File: config.mk
export PLATFORM = ihp-sg13g2
export DESIGN_NAME = clk_meas
export DESIGN_NICKNAME = d
export VERILOG_FILES = /design/src/rtl/clk_meas_pkg.sv /design/src/rtl/sync_edge_det.sv /design/src/rtl/clk_meas.sv
export SDC_FILE = /design/constraint.sdc
export NUM_CORES = 1
export LEC_CHECK = 0
export BUFFER_PORTS_ARGS = -buffer_cell sg13g2_buf_1
export CAP_MARGIN = 40
export CORE_MARGIN = 20
export CORE_UTILIZATION = 59
export CTS_CLUSTER_DIAMETER = 50
export DETAILED_ROUTE_END_ITERATION = 8
export GPL_TIMING_DRIVEN = 0
export HOLD_SLACK_MARGIN = 0.05
export PLACE_DENSITY = 0.87
export SYNTH_ARGS = -nofsm -noshare
export SYNTH_HDL_FRONTEND = slang
export SYNTH_SLANG_ARGS = --single-unit
File: constraint.sdc
create_clock -name clk -period 2.02 [get_ports clk]
set_clock_uncertainty 0.1 [all_clocks]
set_input_delay 0.101 -clock clk [delete_from_list [all_inputs] [get_ports clk]]
set_output_delay 0.101 -clock clk [all_outputs]
set_load 0.1 [all_outputs]
File: src/rtl/clk_meas_pkg.sv
// Shared types and defaults for the clock/waveform monitor.
package clk_meas_pkg;

    localparam int unsigned CNT_W_DEFAULT   = 16;
    localparam int unsigned SYNC_STAGES_MIN = 2;

    typedef enum logic [2:0] {
        IDLE,
        WAIT_RISE,
        HIGH,
        LOW,
        DONE
    } meas_state_t;

endpackage

File: src/rtl/sync_edge_det.sv
// Multi-flop synchronizer for an asynchronous input followed by a registered-delay
// rise/fall detector on the synchronized level.
module sync_edge_det
    import clk_meas_pkg::*;
#(
    parameter int unsigned STAGES = 2
) (
    input  logic clk,
    input  logic rst,
    input  logic din,
    output logic rise,
    output logic fall
);

    // Fewer than two stages gives no metastability margin, so clamp.
    localparam int unsigned N = (STAGES < SYNC_STAGES_MIN) ? SYNC_STAGES_MIN : STAGES;

    logic [N-1:0] chain;
    logic         sig_s;
    logic         sig_d;

    always_ff @(posedge clk) begin
        if (rst) begin
            chain <= '0;
            sig_d <= 1'b0;
        end else begin
            chain <= {chain[N-2:0], din};
            sig_d <= sig_s;
        end
    end

    assign sig_s = chain[N-1];
    assign rise  = sig_s & ~sig_d;
    assign fall  = ~sig_s & sig_d;

endmodule

File: src/rtl/clk_meas.sv
// Measures phase-from-start, high time, low time and period of an asynchronous clock,
// all in system clock cycles, and reports them with a one-cycle valid strobe.
module clk_meas
    import clk_meas_pkg::*;
#(
    parameter int unsigned CNT_W       = CNT_W_DEFAULT,
    parameter int unsigned SYNC_STAGES = 2
) (
    input  logic             clk,
    input  logic             rst,
    input  logic             sig_in,
    input  logic             start,
    output logic             busy,
    output logic             meas_valid,
    output logic             ovf,
    output logic [CNT_W-1:0] phase_cnt,
    output logic [CNT_W-1:0] high_cnt,
    output logic [CNT_W-1:0] low_cnt,
    output logic [CNT_W:0]   period_cnt
);

    localparam logic [CNT_W-1:0] CNT_ONE = CNT_W'(1);

    meas_state_t      state;
    logic [CNT_W-1:0] cnt;
    logic [CNT_W-1:0] phase_cap;
    logic [CNT_W-1:0] high_cap;
    logic             rise;
    logic             fall;
    logic             cnt_max;

    sync_edge_det #(
        .STAGES (SYNC_STAGES)
    ) u_sync (
        .clk  (clk),
        .rst  (rst),
        .din  (sig_in),
        .rise (rise),
        .fall (fall)
    );

    assign cnt_max = &cnt;

    // Intermediate captures stay internal so the published results only change at DONE.
    always_ff @(posedge clk) begin
        if (rst) begin
            state      <= IDLE;
            cnt        <= '0;
            phase_cap  <= '0;
            high_cap   <= '0;
            busy       <= 1'b0;
            meas_valid <= 1'b0;
            ovf        <= 1'b0;
            phase_cnt  <= '0;
            high_cnt   <= '0;
            low_cnt    <= '0;
            period_cnt <= '0;
        end else begin
            meas_valid <= 1'b0;
            unique case (state)
                IDLE: begin
                    if (start) begin
                        state <= WAIT_RISE;
                        cnt   <= '0;
                        busy  <= 1'b1;
                    end
                end
                WAIT_RISE: begin
                    if (rise) begin
                        phase_cap <= cnt;
                        cnt       <= CNT_ONE;
                        state     <= HIGH;
                    end else if (cnt_max) begin
                        phase_cnt  <= '0;
                        high_cnt   <= '0;
                        low_cnt    <= '0;
                        period_cnt <= '0;
                        ovf        <= 1'b1;
                        busy       <= 1'b0;
                        meas_valid <= 1'b1;
                        state      <= DONE;
                    end else begin
                        cnt <= cnt + 1'b1;
                    end
                end
                HIGH: begin
                    if (fall) begin
                        high_cap <= cnt;
                        cnt      <= CNT_ONE;
                        state    <= LOW;
                    end else if (cnt_max) begin
                        phase_cnt  <= phase_cap;
                        high_cnt   <= '0;
                        low_cnt    <= '0;
                        period_cnt <= '0;
                        ovf        <= 1'b1;
                        busy       <= 1'b0;
                        meas_valid <= 1'b1;
                        state      <= DONE;
                    end else begin
                        cnt <= cnt + 1'b1;
                    end
                end
                LOW: begin
                    if (rise) begin
                        phase_cnt  <= phase_cap;
                        high_cnt   <= high_cap;
                        low_cnt    <= cnt;
                        period_cnt <= {1'b0, high_cap} + {1'b0, cnt};
                        ovf        <= 1'b0;
                        busy       <= 1'b0;
                        meas_valid <= 1'b1;
                        state      <= DONE;
                    end else if (cnt_max) begin
                        phase_cnt  <= phase_cap;
                        high_cnt   <= high_cap;
                        low_cnt    <= '0;
                        period_cnt <= '0;
                        ovf        <= 1'b1;
                        busy       <= 1'b0;
                        meas_valid <= 1'b1;
                        state      <= DONE;
                    end else begin
                        cnt <= cnt + 1'b1;
                    end
                end
                DONE: begin
                    state <= IDLE;
                end
                default: begin
                    state <= IDLE;
                end
            endcase
        end
    end

endmodule

* Word-level counts from Yosys, hierarchy flattened *
Cells that the tools add are included.

word-level totals
  register bits = 122
  bits of input ports = 4
  output and inout bits = 68

operators by class
  add/sub/neg operators = 2
  eq/ne operators = 9
  mux-type cells = 50
  bitwise logic cells = 4
  reductions and logical operators = 11

operator list
  operator                 number
  $mux W16                 19
  $pmux W16 S3             3
  $mux W17                 4
  $pmux W16 S4             1
  $pmux W17 S3             1
  $add A16 B16 Y17         1
  $add A16 B1 Y16 const B  1
  $reduce_and A16 Y1       1
  $mux W3                  5
  $mux W1                  13
  $pmux W3 S4              1
  $reduce_and A4 Y1        3
  $ne A2 B2 Y1 const B     5
  $eq A3 B2 Y1 const B     2
  $pmux W1 S3              2
  $reduce_and A3 Y1        2
  $pmux W1 S4              1
  $reduce_and A2 Y1        2
  $reduce_bool A4 Y1       1
  $eq A3 B1 Y1 const B     1
  $logic_not A3 Y1         1
  $ne A3 B3 Y1 const B     1
  $reduce_bool A3 Y1       1
  $and A1 B1 Y1            2
  $not A1 Y1               2

* Logic depth before layout (Yosys ltp) *
Gate-level depths: netlist of run 1.

  depth in word-level cells = 4
  mapped depth = 12

* Modules after synthesis *
Synthesis of run 1 repeated with hierarchy kept, for this count alone.

unflattened totals
  cells, all modules = 686
  area total of the unflattened synthesis = 11078.8 µm²

by module, submodules not included
  module         times used  cells each  area each (µm²)
  clk_meas       1           677         10868.3
  sync_edge_det  1           9           210.5

* Least setup slack after synthesis of run 1 *
OpenSTA, ideal clock, no wires.

  path kind = flip-flop to flip-flop
  start point = reg cnt[4]
  end point = reg high_cnt[13]
  library setup time = 0.126 ns
  arrival = 1.470 ns
  slack = 0.324 ns
  stages on the path, launching flop included = 12
  path buffers = 3
  period minus slack after synthesis = 1.696 ns
  cells stage by stage = dfrbpq_1 -> buf_16 -> nand3_1 -> nor4_2 -> nand4_1 -> buf_4 -> inv_4 -> nand3_1 -> a21oi_2 -> buf_8 -> nand3_1 -> a21oi_1

between the ends
  cells in the longest elaborated chain, start to end = 4
  elaborated cells between the ends (all ways) = 7
  classes of those cells = eq/ne: 1; mux: 4; reduce/logical: 2

ends and longest elaborated chain
  what                    line             source
  from (decl)             clk_meas.sv:25   logic [CNT_W-1:0] cnt;
  from (signal assigned)  clk_meas.sv:83   cnt <= cnt + 1'b1;
  from (signal assigned)  clk_meas.sv:101  cnt <= cnt + 1'b1;
  from (signal assigned)  clk_meas.sv:124  cnt <= cnt + 1'b1;
  $reduce_and A16 Y1 (*)  clk_meas.sv:42   assign cnt_max = &cnt;
  $mux W16 (2 in a row)   n/a
  $pmux W16 S3            n/a
  to (signal assigned)    clk_meas.sv:107  high_cnt <= high_cap;
  to (signal assigned)    clk_meas.sv:116  high_cnt <= high_cap;
  to (decl)               clk_meas.sv:17   output logic [CNT_W-1:0] high_cnt,

Mark *: on every way between the ends. The rest lies on a longest branch, timed or not. The select of a mux whose other input is x is not followed.
A chain may end at the register's enable or synchronous reset.

* Worst setup path in the final report of run 1 *
  start point = reg cnt[4]
  end point = reg low_cnt[7]

between the ends
  cells in the longest elaborated chain, start to end = 4
  elaborated cells between the ends (all ways) = 6
  classes of those cells = mux: 5; reduce/logical: 1

ends and longest elaborated chain
  what                                line             source
  $reduce_and A16 Y1 (*)              clk_meas.sv:42
  $mux W16 (*)                        n/a
  $mux W16, on equally long branches  n/a
  $pmux W16 S3 (*)                    n/a
  to (signal assigned)                clk_meas.sv:108  low_cnt <= cnt;
  to (decl)                           clk_meas.sv:18   output logic [CNT_W-1:0] low_cnt,

Marked as above.

==> results.tsv, run 1 <==
stage	metric	value	unit
yosys	post-synthesis cell type count	35	
placement	I/O Buffers	70	
floorplanning	initial core utilization	62.07	%
global_route	first-pass GRT wire length	42.63	mm
clock_tree	total CTS buffers	49	
layout	Filler Cell Count	585	
timing	crit path time final	2217	ps
setup_path	CP Data Required Time	2230	ps
yosys	Mapped Cells	701	
layout	Area Growth Syn to Fin	34.06	%
route	post-route ant nets	0	
floorplanning	Die ar.	31940	um2
yosys	synthesized flop and latch total	122	
route	Detailed Route Iter0 Violations	633	
yosys	dominant synthesized flop cell	dfrbpq_1	
timing	max-slew violation count	0	
timing	# setup viols final	70	
route	DR DRC count	0	
setup_path	type of origin of the critical path	flop	
yosys	top post-synthesis cells by area	dfrbpq_1 (53%), nand2_1 (7.4%), a21oi_1 (6.5%), a22oi_1 (4.5%), nor2_1 (4.4%)	
global_route	gr usage total	11.75	%
power_and_ir_drop	P_leak	317.9	nW
hold_path	hold crit path type	primary input to flop	
yosys	top-area cell type share of the netlist area	52.65	%
timing	min setup slack post-route	-197.0	ps
clock_tree	worst skew pair latency	440	ps
setup_path	Crit Path Max Fanout	8	
timing	hold slack	101.4	ps
clock_tree	clk buf depth	3	
power_and_ir_drop	Peak VDD IR	0.005214	V
global_route	initial antenna violation count	0	
timing	final hold violation count	0	
yosys	post-synthesis average cell area	16.20	um2
route	via count	6882	
floorplanning	IO Count	72	
yosys	most common cell in the synthesized netlist	dfrbpq_1	
layout	ratio of cells with drive above 1 in the final layout	14.31	%
yosys	cell area after synthesis	11350	um2
route	post-DR wirelength/cell	31.03	um
route	Pre-antenna DRT Iters	5	
clock_tree	clock slew at reported path FFs	40	ps
job	Max Cap Violations	0	
clock_tree	H-tree depth	5	
layout	flip-flop and latch area	5978	um2
yosys	Seq/Total Area, Yosys	52.65	%
placement	routability cong.	0.5147	
timing	top achievable clock speed	451.1	MHz
yosys	top post-synthesis cells by count	dfrbpq_1 (122), nand2_1 (116), a21oi_1 (81), nor2_1 (69), a22oi_1 (47)	
setup_path	CP Data Arrival Time	2420	ps
timing	final worst-path cycle share	109.8	%
run_status	failing checks	fanout limit, setup timing	
layout	area of the multi-input gates	4725	um2
yosys	synth warn	1	
run_status	status	complete, but fails checks	
placement	hpwl dp	20.40	mm
floorplanning	Die X	178.7	um
floorplanning	Vert. Die Dim	178.7	um
floorplanning	Tap Cells	0	
yosys	Yosys top cell by area	dfrbpq_1	
clock_tree	TritonCTS Sinks	122	
clock_tree	root buffer cell	buf_4	
timing	max-fanout violation count	1	
layout	diode count	0	
timing	RSZ-0062 raised after global routing	yes	
route	number of vias per cell	6.611	
timing	Slew @ Worst Pin	499.5	ps
setup_path	Worst Setup End Kind	flop	
floorplanning	Core ar.	18290	um2
layout	Final Net Count	1041	
setup_path	CP Class	flop to flop	
power_and_ir_drop	pwr dens	355.8	nW/um2
floorplanning	Rows	35	
timing	Slew headroom	80.08	%
global_route	vias in the first global route	6178	
layout	Final Util	83.21	%
global_route	largest net degree at the start of global routing	17	
clock_tree	TritonCTS clock tree	built	
route	Routed WL	32.30	mm
global_route	remaining global-route overflow	0	
flip-flops by register name, summed over array words and instances, names as in the netlist:
signal and count:
period_cnt 17, cnt 16, high_cap 16, high_cnt 16, low_cnt 16, phase_cap 16, phase_cnt 16, state 3
u_sync.chain 2, busy 1, meas_valid 1, ovf 1, u_sync.sig_d 1
placed cells by master (no fill, tap or decap), types with 7 or more instances in the layout:
master	synthesis	final
nand2_2	0	13
buf_2	14	23
nand3_1	29	29
a21oi_1	81	75
a21oi_2	1	7
dfrbpq_1	122	121
nor2_2	3	7
buf_1	38	168
xnor2_1	20	20
nor2_1	69	65
tiehi	1	122
or2_1	9	9
inv_1	12	18
nand2_1	116	103
nor2b_1	8	8
buf_16	1	17
a221oi_1	13	13
a22oi_1	47	47
and2_1	13	13
nand2b_1	9	9
a21o_1	9	9
nor3_1	25	20
buf_4	14	45
o21ai_1	15	15
buf_8	2	26
critical path: stages, from the launching register on:
cell and delay, ps:
dfrbpq_2 230, buf_16 90, nand3_1 120, nor4_2 210, nand4_1 190, buf_4 140, buf_16 80, nor2_2 80
o21ai_1 170, a21o_1 180, buf_8 130, buf_16 90, buf_16 70, a22oi_1 130, nor2_1 70
cells by family after synthesis:
| logic type | after synthesis | synth area share, % |
|---|---|---|
| xor gates and xnor gates | 26 | 3.325 |
| DFF | 122 | 52.65 |
| buffers and inverters | 82 | 6.825 |
| other | 1 | 0.06394 |
| and+or+nand+nor | 304 | 22.17 |
| AOI/OAI and AO/OA | 166 | 14.96 |
where the power goes:
part / switching [W] / internal, W
Combinational: 0.000133 / 0.0000421
Sequential: 0.00000392 / 0.00327
Clock: 0.000778 / 0.00118
area by class of cell:
| type | count | share of cell area [%] |
|---|---|---|
| flip-flops and latches | 122 | 39.28 |
| multi-input cells | 496 | 31.04 |
| repair buffers | 166 | 11.74 |
| tie cells | 122 | 5.818 |
| plain buffers | 67 | 5.722 |
| clock buffers | 49 | 5.627 |
| inverters | 13 | 0.5484 |
| clock inverters | 6 | 0.2146 |
through the flow:
step | instance area [um2] | setup TNS, ps | worst slack, ps | instances | total power (W)
after floorplan | 12230 | 0 | 324.1 | 822 | 0.003407
after global placement | 12740 | 0 | 14.79 | 892 | 0.003431
after detailed placement | 13120 | -35610 | -689.6 | 944 | 0.003450
after CTS | 14440 | 0 | 0.1503 | 1014 | 0.005329
after global routing | 15220 | -12660 | -260.2 | 1041 | 0.005524
final | 15220 | -7678 | -197.0 | 1041 | 0.005415
worst paths after layout:
path	cells past startpoint	to	slack, ps	start
setup reg to reg	14	low_cnt[7]	-200	cnt[4]
setup / recovery	14	low_cnt[7]	-200	cnt[4]
hold / removal	3	u_sync.chain[0]	100	sig_in
hold reg to reg	1	u_sync.chain[1]	180	u_sync.chain[0]
layer usage:
metal,global-route usage (%),vias up,routed length (um)
Metal5,0,-,148
Metal1,-,3050,-
Metal4,1.555,21,4302
Metal2,29.55,3179,14960
Metal3,17.46,632,12890
repair_timing:
item,CTS,global route
setup endpoints to repair,88,78
hold endpoints to repair,10,0
hold buffers,3,0
setup buffers,12,29
pin swaps,19,77
gates resized for setup,44,69
(Power assumes the default switching activity.)
==> inputs of run 2 (changes only) <==
==> constraint.sdc (replaced) <==
create_clock -name clk -period 2.5 [get_ports clk]
set_clock_uncertainty 0.1 [all_clocks]
set_input_delay 0.125 -clock clk [delete_from_list [all_inputs] [get_ports clk]]
set_output_delay 0.125 -clock clk [all_outputs]
set_load 0.01 [all_outputs]
==> results.tsv, run 2 (synthesis results as in run 1) <==
stage	metric	value	unit	change
run_status	status	complete, but fails checks		
run_status	failing checks	fanout limit		
floorplanning	Die ar.	31940	um2	unchanged
timing	max-slew violation count	0		unchanged
layout	diode count	0		unchanged
layout	max FFs per register	17		unchanged
layout	most common cell after layout, fill and taps aside	buf_1		
clock_tree	clk buf depth	3		unchanged
floorplanning	Vert. Die Dim	178.7	um	unchanged
route	via count	6185		-10%
timing	top achievable clock speed	427.9	MHz	-5.1%
placement	I/O Buffers	70		unchanged
timing	crit path time final	2337	ps	+120.2 ps
floorplanning	Tap Cells	0		unchanged
global_route	initial antenna violation count	0		unchanged
setup_path	CP Class	flop to flop		
layout	commonest cells after routing, fill and taps aside	buf_1 (160), dfrbpq_1 (122), tiehi (122)		
layout	Final Net Count	1008		-3.2%
floorplanning	Rows	35		unchanged
global_route	gr usage total	11.28	%	-0.47 points
clock_tree	TritonCTS Sinks	122		unchanged
placement	hpwl dp	20.40	mm	unchanged
power_and_ir_drop	Peak VDD IR	0.007010	V	+34%
clock_tree	clock slew at reported path FFs	40	ps	about the same
timing	final hold violation count	0		unchanged
global_route	remaining global-route overflow	0		unchanged
global_route	vias in the first global route	6025		-2.5%
timing	hold slack	128.6	ps	+27.18 ps
route	WL Metal3	11.25	mm	-13%
layout	flip-flop and latch area	5977	um2	about the same
power_and_ir_drop	pwr dens	305.6	nW/um2	-14%
power_and_ir_drop	P_leak	342.0	nW	+7.6%
clock_tree	total CTS buffers	49		unchanged
route	post-route ant nets	0		unchanged
job	Max Cap Violations	0		unchanged
clock_tree	H-tree depth	5		unchanged
timing	Slew headroom	70.54	%	-9.5 points
setup_path	type of origin of the critical path	flop		
layout	area of the multi-input gates	4594	um2	-2.8%
route	wire length on Metal2	12.83	mm	-14%
floorplanning	initial core utilization	62.07	%	unchanged
route	Metal4 wire len	2.394	mm	-44%
power_and_ir_drop	Pwr Total	0.004312	W	-20%
floorplanning	Core ar.	18290	um2	unchanged
setup_path	CP Data Required Time	2680	ps	+450 ps
route	post-DR wirelength/cell	26.29	um	-15%
layout	ratio of cells with drive above 1 in the final layout	9.425	%	-4.9 points
hold_path	hold crit path type	primary input to flop		
timing	# setup viols final	0		-100%
timing	final worst-path cycle share	93.49	%	-16 points
placement	dpl cell area	13120	um2	unchanged
clock_tree	TritonCTS clock tree	built		
layout	Area Growth Syn to Fin	24.28	%	
placement	routability cong.	0.5147		unchanged
global_route	first-pass GRT wire length	41.03	mm	-3.8%
clock_tree	worst skew pair latency	430	ps	about the same
timing	Slew @ Worst Pin	738.8	ps	+239.3 ps
layout	largest register by flop count	period_cnt		
route	Pre-antenna DRT Iters	5		unchanged
clock_tree	root buffer cell	buf_4		
layout	final instance area	14110	um2	-7.3%
setup_path	Worst Setup End Kind	flop		
global_route	largest net degree at the start of global routing	17		unchanged
route	Detailed Route Iter0 Violations	464		-27%
setup_path	CP Data Arrival Time	2520	ps	+100 ps
floorplanning	IO Count	72		unchanged
route	Routed WL	26.50	mm	-18%
layout	Filler Cell Count	778		+33%
setup_path	Crit Path Max Fanout	8		unchanged
floorplanning	Die X	178.7	um	unchanged
timing	RSZ-0062 raised after global routing	no		
route	number of vias per cell	6.136		-7.2%
timing	max-fanout violation count	1		unchanged
route	DR DRC count	0		unchanged
[run 2: where the power goes]
part           internal (W)  switching, W
logic             0.0000294     0.0000881
clock network      0.000955      0.000589
registers           0.00265    0.00000291
total               0.00363      0.000680
[run 2: layer usage]
layer   track usage [%]  part of all wire, %
Metal5                0                 0.10
Metal3            17.09                   42
Metal4           0.9703                  9.0
Metal2            28.48                   48
[run 2: stage by stage]
step	instances	TNS [ps]	utilization (%)	worst slack (ps)
floorplan	822	0	-	804.1
global placement	892	0	69.65	494.8
detailed placement	944	-3888	71.72	-209.6
CTS	1006	0	77.02	19.81
global route	1008	0	77.14	5.446
finish	1008	0	77.14	162.8
[run 2: path summary, 6_finish.rpt]
kind | startpoint | endpoint | slack [ps] | cells past startpoint
max | cnt[4] | high_cnt[0] | 160 | 14
min | sig_in | u_sync.chain[0] | 130 | 3
max reg2reg | cnt[4] | high_cnt[0] | 160 | 14
min reg2reg | u_sync.chain[0] | u_sync.chain[1] | 170 | 1
[run 2: repair_timing]
action | CTS | global route
endpoints found under the hold margin | 9 | 0
setup endpoints to repair | 53 | 57
setup buffers | 4 | 2
pin swaps | 3 | 3
hold buffers | 3 | 0
gates resized for setup | 1 | 4
[run 2: critical path, cell delays in order, from the launching register on]
cell and delay (ps):
dfrbpq_1 220, buf_16 90, buf_2 130, nand3_1 150, nor4_2 190, nand4_1 170
buf_4 130, buf_2 140, inv_4 60, nand3_1 140, a21oi_2 190, buf_2 190
buf_1 120, nand3_1 80, a21oi_1 110
[run 2: layout make-up]
| type | instances | area share, % |
|---|---|---|
| clock buffers | 49 | 6.070 |
| tie cells | 122 | 6.276 |
| flip-flops and latches | 122 | 42.36 |
| multi-input cells | 496 | 32.56 |
| plain buffers | 69 | 4.951 |
| clock inverters | 6 | 0.2315 |
| repair buffers | 131 | 7.009 |
| inverters | 13 | 0.5401 |
==> inputs of run 3 (changes only) <==
Settings changed: CORE_UTILIZATION 59 to 40, PLACE_DENSITY 0.87 to 0.64.
==> results.tsv, run 3 (synthesis results as in run 1) <==
stage	metric	value	unit	change
timing	final hold violation count	0		unchanged
layout	max FFs per register	17		unchanged
setup_path	CP Class	flop to flop		
global_route	gr usage total	8.261	%	-3.0 points
setup_path	CP Data Arrival Time	2490	ps	-30 ps
layout	most common cell after layout, fill and taps aside	buf_1		
global_route	remaining global-route overflow	0		unchanged
global_route	first-pass GRT wire length	39.87	mm	-2.8%
timing	top achievable clock speed	426.0	MHz	-0.44%
placement	routability cong.	0.5133		-0.27%
layout	commonest cells after routing, fill and taps aside	buf_1 (161), dfrbpq_1 (122), tiehi (122)		
timing	crit path time final	2348	ps	+10.37 ps
route	Pre-antenna DRT Iters	4		-1
floorplanning	initial core utilization	41.57	%	-20 points
floorplanning	Vert. Die Dim	208.5	um	+17%
route	via count	5764		-6.8%
floorplanning	IO Count	72		unchanged
timing	# setup viols final	0		unchanged
clock_tree	TritonCTS Sinks	122		unchanged
route	number of vias per cell	5.724		-6.7%
setup_path	CP Data Required Time	2650	ps	-30 ps
timing	Slew @ Worst Pin	754.8	ps	+16.02 ps
floorplanning	Die ar.	43460	um2	+36%
layout	Final Util	54.00	%	-23 points
clock_tree	clock slew at reported path FFs	20	ps	-20 ps
timing	Slew headroom	69.90	%	-0.64 points
global_route	GR Metal2 Demand/Resource	19.96	%	-8.5 points
power_and_ir_drop	pwr dens	368.2	nW/um2	+20%
setup_path	CP max-delay cell	buf_1		
clock_tree	root buffer cell	buf_8		
route	post-DR wirelength/cell	26.06	um	-0.89%
layout	diode count	0		unchanged
clock_tree	H-tree depth	5		unchanged
job	Max Cap Violations	0		unchanged
route	Detailed Route Iter0 Violations	298		-36%
setup_path	type of origin of the critical path	flop		
setup_path	Worst Setup End Kind	flop		
placement	I/O Buffers	70		unchanged
placement	hpwl dp	20.39	mm	about the same
floorplanning	Die X	208.5	um	+17%
timing	max-fanout violation count	1		unchanged
power_and_ir_drop	P_leak	856.7	nW	+150%
global_route	GR Util Metal3	13.62	%	-3.5 points
route	DR DRC count	0		unchanged
clock_tree	TritonCTS clock tree	built		
run_status	failing checks	fanout limit		
clock_tree	worst skew pair latency	370	ps	-60 ps
hold_path	hold crit path type	flop to flop		
timing	final worst-path cycle share	93.90	%	+0.41 points
timing	min setup slack post-route	152.4	ps	-10.37 ps
setup_path	Worst path max stage delay	210	ps	about the same
placement	placed insts	944		unchanged
clock_tree	clk buf depth	3		unchanged
global_route	grt peak-use layer	Metal2		
power_and_ir_drop	Peak VDD IR	0.004921	V	-30%
setup_path	critical path, cell by cell	buf_2 > buf_1 > nand4_1 > nor4_2 > nand4_1 > buf_4 > buf_1 > nor2_2 > o21ai_1 > a21o_1 > buf_4 > buf_4 > buf_1 > a22oi_1 > nor2_1		
layout	Area Growth Syn to Fin	29.89	%	
floorplanning	Tap Cells	0		unchanged
timing	max-slew violation count	0		unchanged
run_status	status	complete, but fails checks		
placement	pre-CTS WS	-162.4	ps	+47.21 ps
global_route	GR Util Metal4	0.1237	%	-0.85 points
global_route	initial antenna violation count	0		unchanged
clock_tree	total CTS buffers	49		unchanged
layout	largest register by flop count	period_cnt		
floorplanning	Core ar.	27310	um2	+49%
global_route	largest net degree at the start of global routing	17		unchanged
timing	RSZ-0062 raised after global routing	no		
route	post-route ant nets	0		unchanged
route	Routed WL	26.24	mm	-0.98%
layout	ratio of cells with drive above 1 in the final layout	9.235	%	-0.19 points
layout	Final Net Count	1007		-0.099%
setup_path	Crit Path Max Fanout	8		unchanged
global_route	vias in the first global route	5839		-3.1%
layout	post-route non-filler standard cell count	1007		-0.099%
floorplanning	Rows	43		+23%
==> run 3: changes by cell type in the layout (fill, tap and decap cells not counted) <==
cell	change
buf_4	-33
buf_8	+17
buf_2	-2
buf_1	+1
buf_16	+16
==> run 3: critical path, delay by kind of cell (launching register included) <==
kind | cells | cell delay (ps)
buffers and inverters | 7 | 940
AND/OR/NAND/NOR | 5 | 620
AO/OA/AOI/OAI | 3 | 370
flip-flops | 1 | 170
==> run 3: power breakdown <==
group | total [W] | switching [W] | internal (W)
logic | 0.000114 | 0.0000845 | 0.0000294
clock network | 0.00266 | 0.000758 | 0.00190
registers | 0.00266 | 0.00000247 | 0.00265
==> run 3: repair_timing <==
| item | in CTS | in global routing |
|---|---|---|
| hold endpoints to repair | 8 | 0 |
| hold buffers | 3 | 0 |
| resized for setup | 0 | 3 |
| endpoints found under the setup margin | 35 | 47 |
| gates cloned | 0 | 0 |
| setup buffers | 3 | 2 |
| pin swaps | 3 | 1 |
==> run 3: stage by stage <==
stage                     instance area [um2]  hold WS (ps)  setup TNS, ps  total power, W
after floorplan                         12230         115.1              0        0.002748
after global placement                  12740         148.3              0        0.002774
after detailed placement                13120         151.8          -2078        0.002784
after CTS                               14730         152.8              0        0.005450
after global routing                    14750         159.7              0        0.005567
final                                   14750         157.5              0        0.005430
==> run 3: per-layer routing <==
layer	vias to the layer above	routed length, um
Metal1	2996	-
Metal2	2625	13400
Metal3	139	11960
Metal4	4	843
Metal5	-	45
==> run 3: layout make-up <==
class                   instances  area (um2)
fillers                      1579       12560
flip-flops and latches        122        5977
multi-input cells             496        4594
clock buffers                  49        1504
repair buffers                130       978.0
tie cells                     122       885.4
plain buffers                  69       698.5
inverters                      13       76.20
clock inverters                 6       32.66
==> run 3: path summary, 6_finish.rpt <==
| kind | slack, ps | end | depth (start not counted) | from |
|---|---|---|---|---|
| min | 160 | u_sync.chain[1] | 1 | u_sync.chain[0] |
| min reg2reg | 160 | u_sync.chain[1] | 1 | u_sync.chain[0] |
| max reg2reg | 150 | low_cnt[12] | 15 | cnt[9] |
| max | 150 | low_cnt[12] | 15 | cnt[9] |
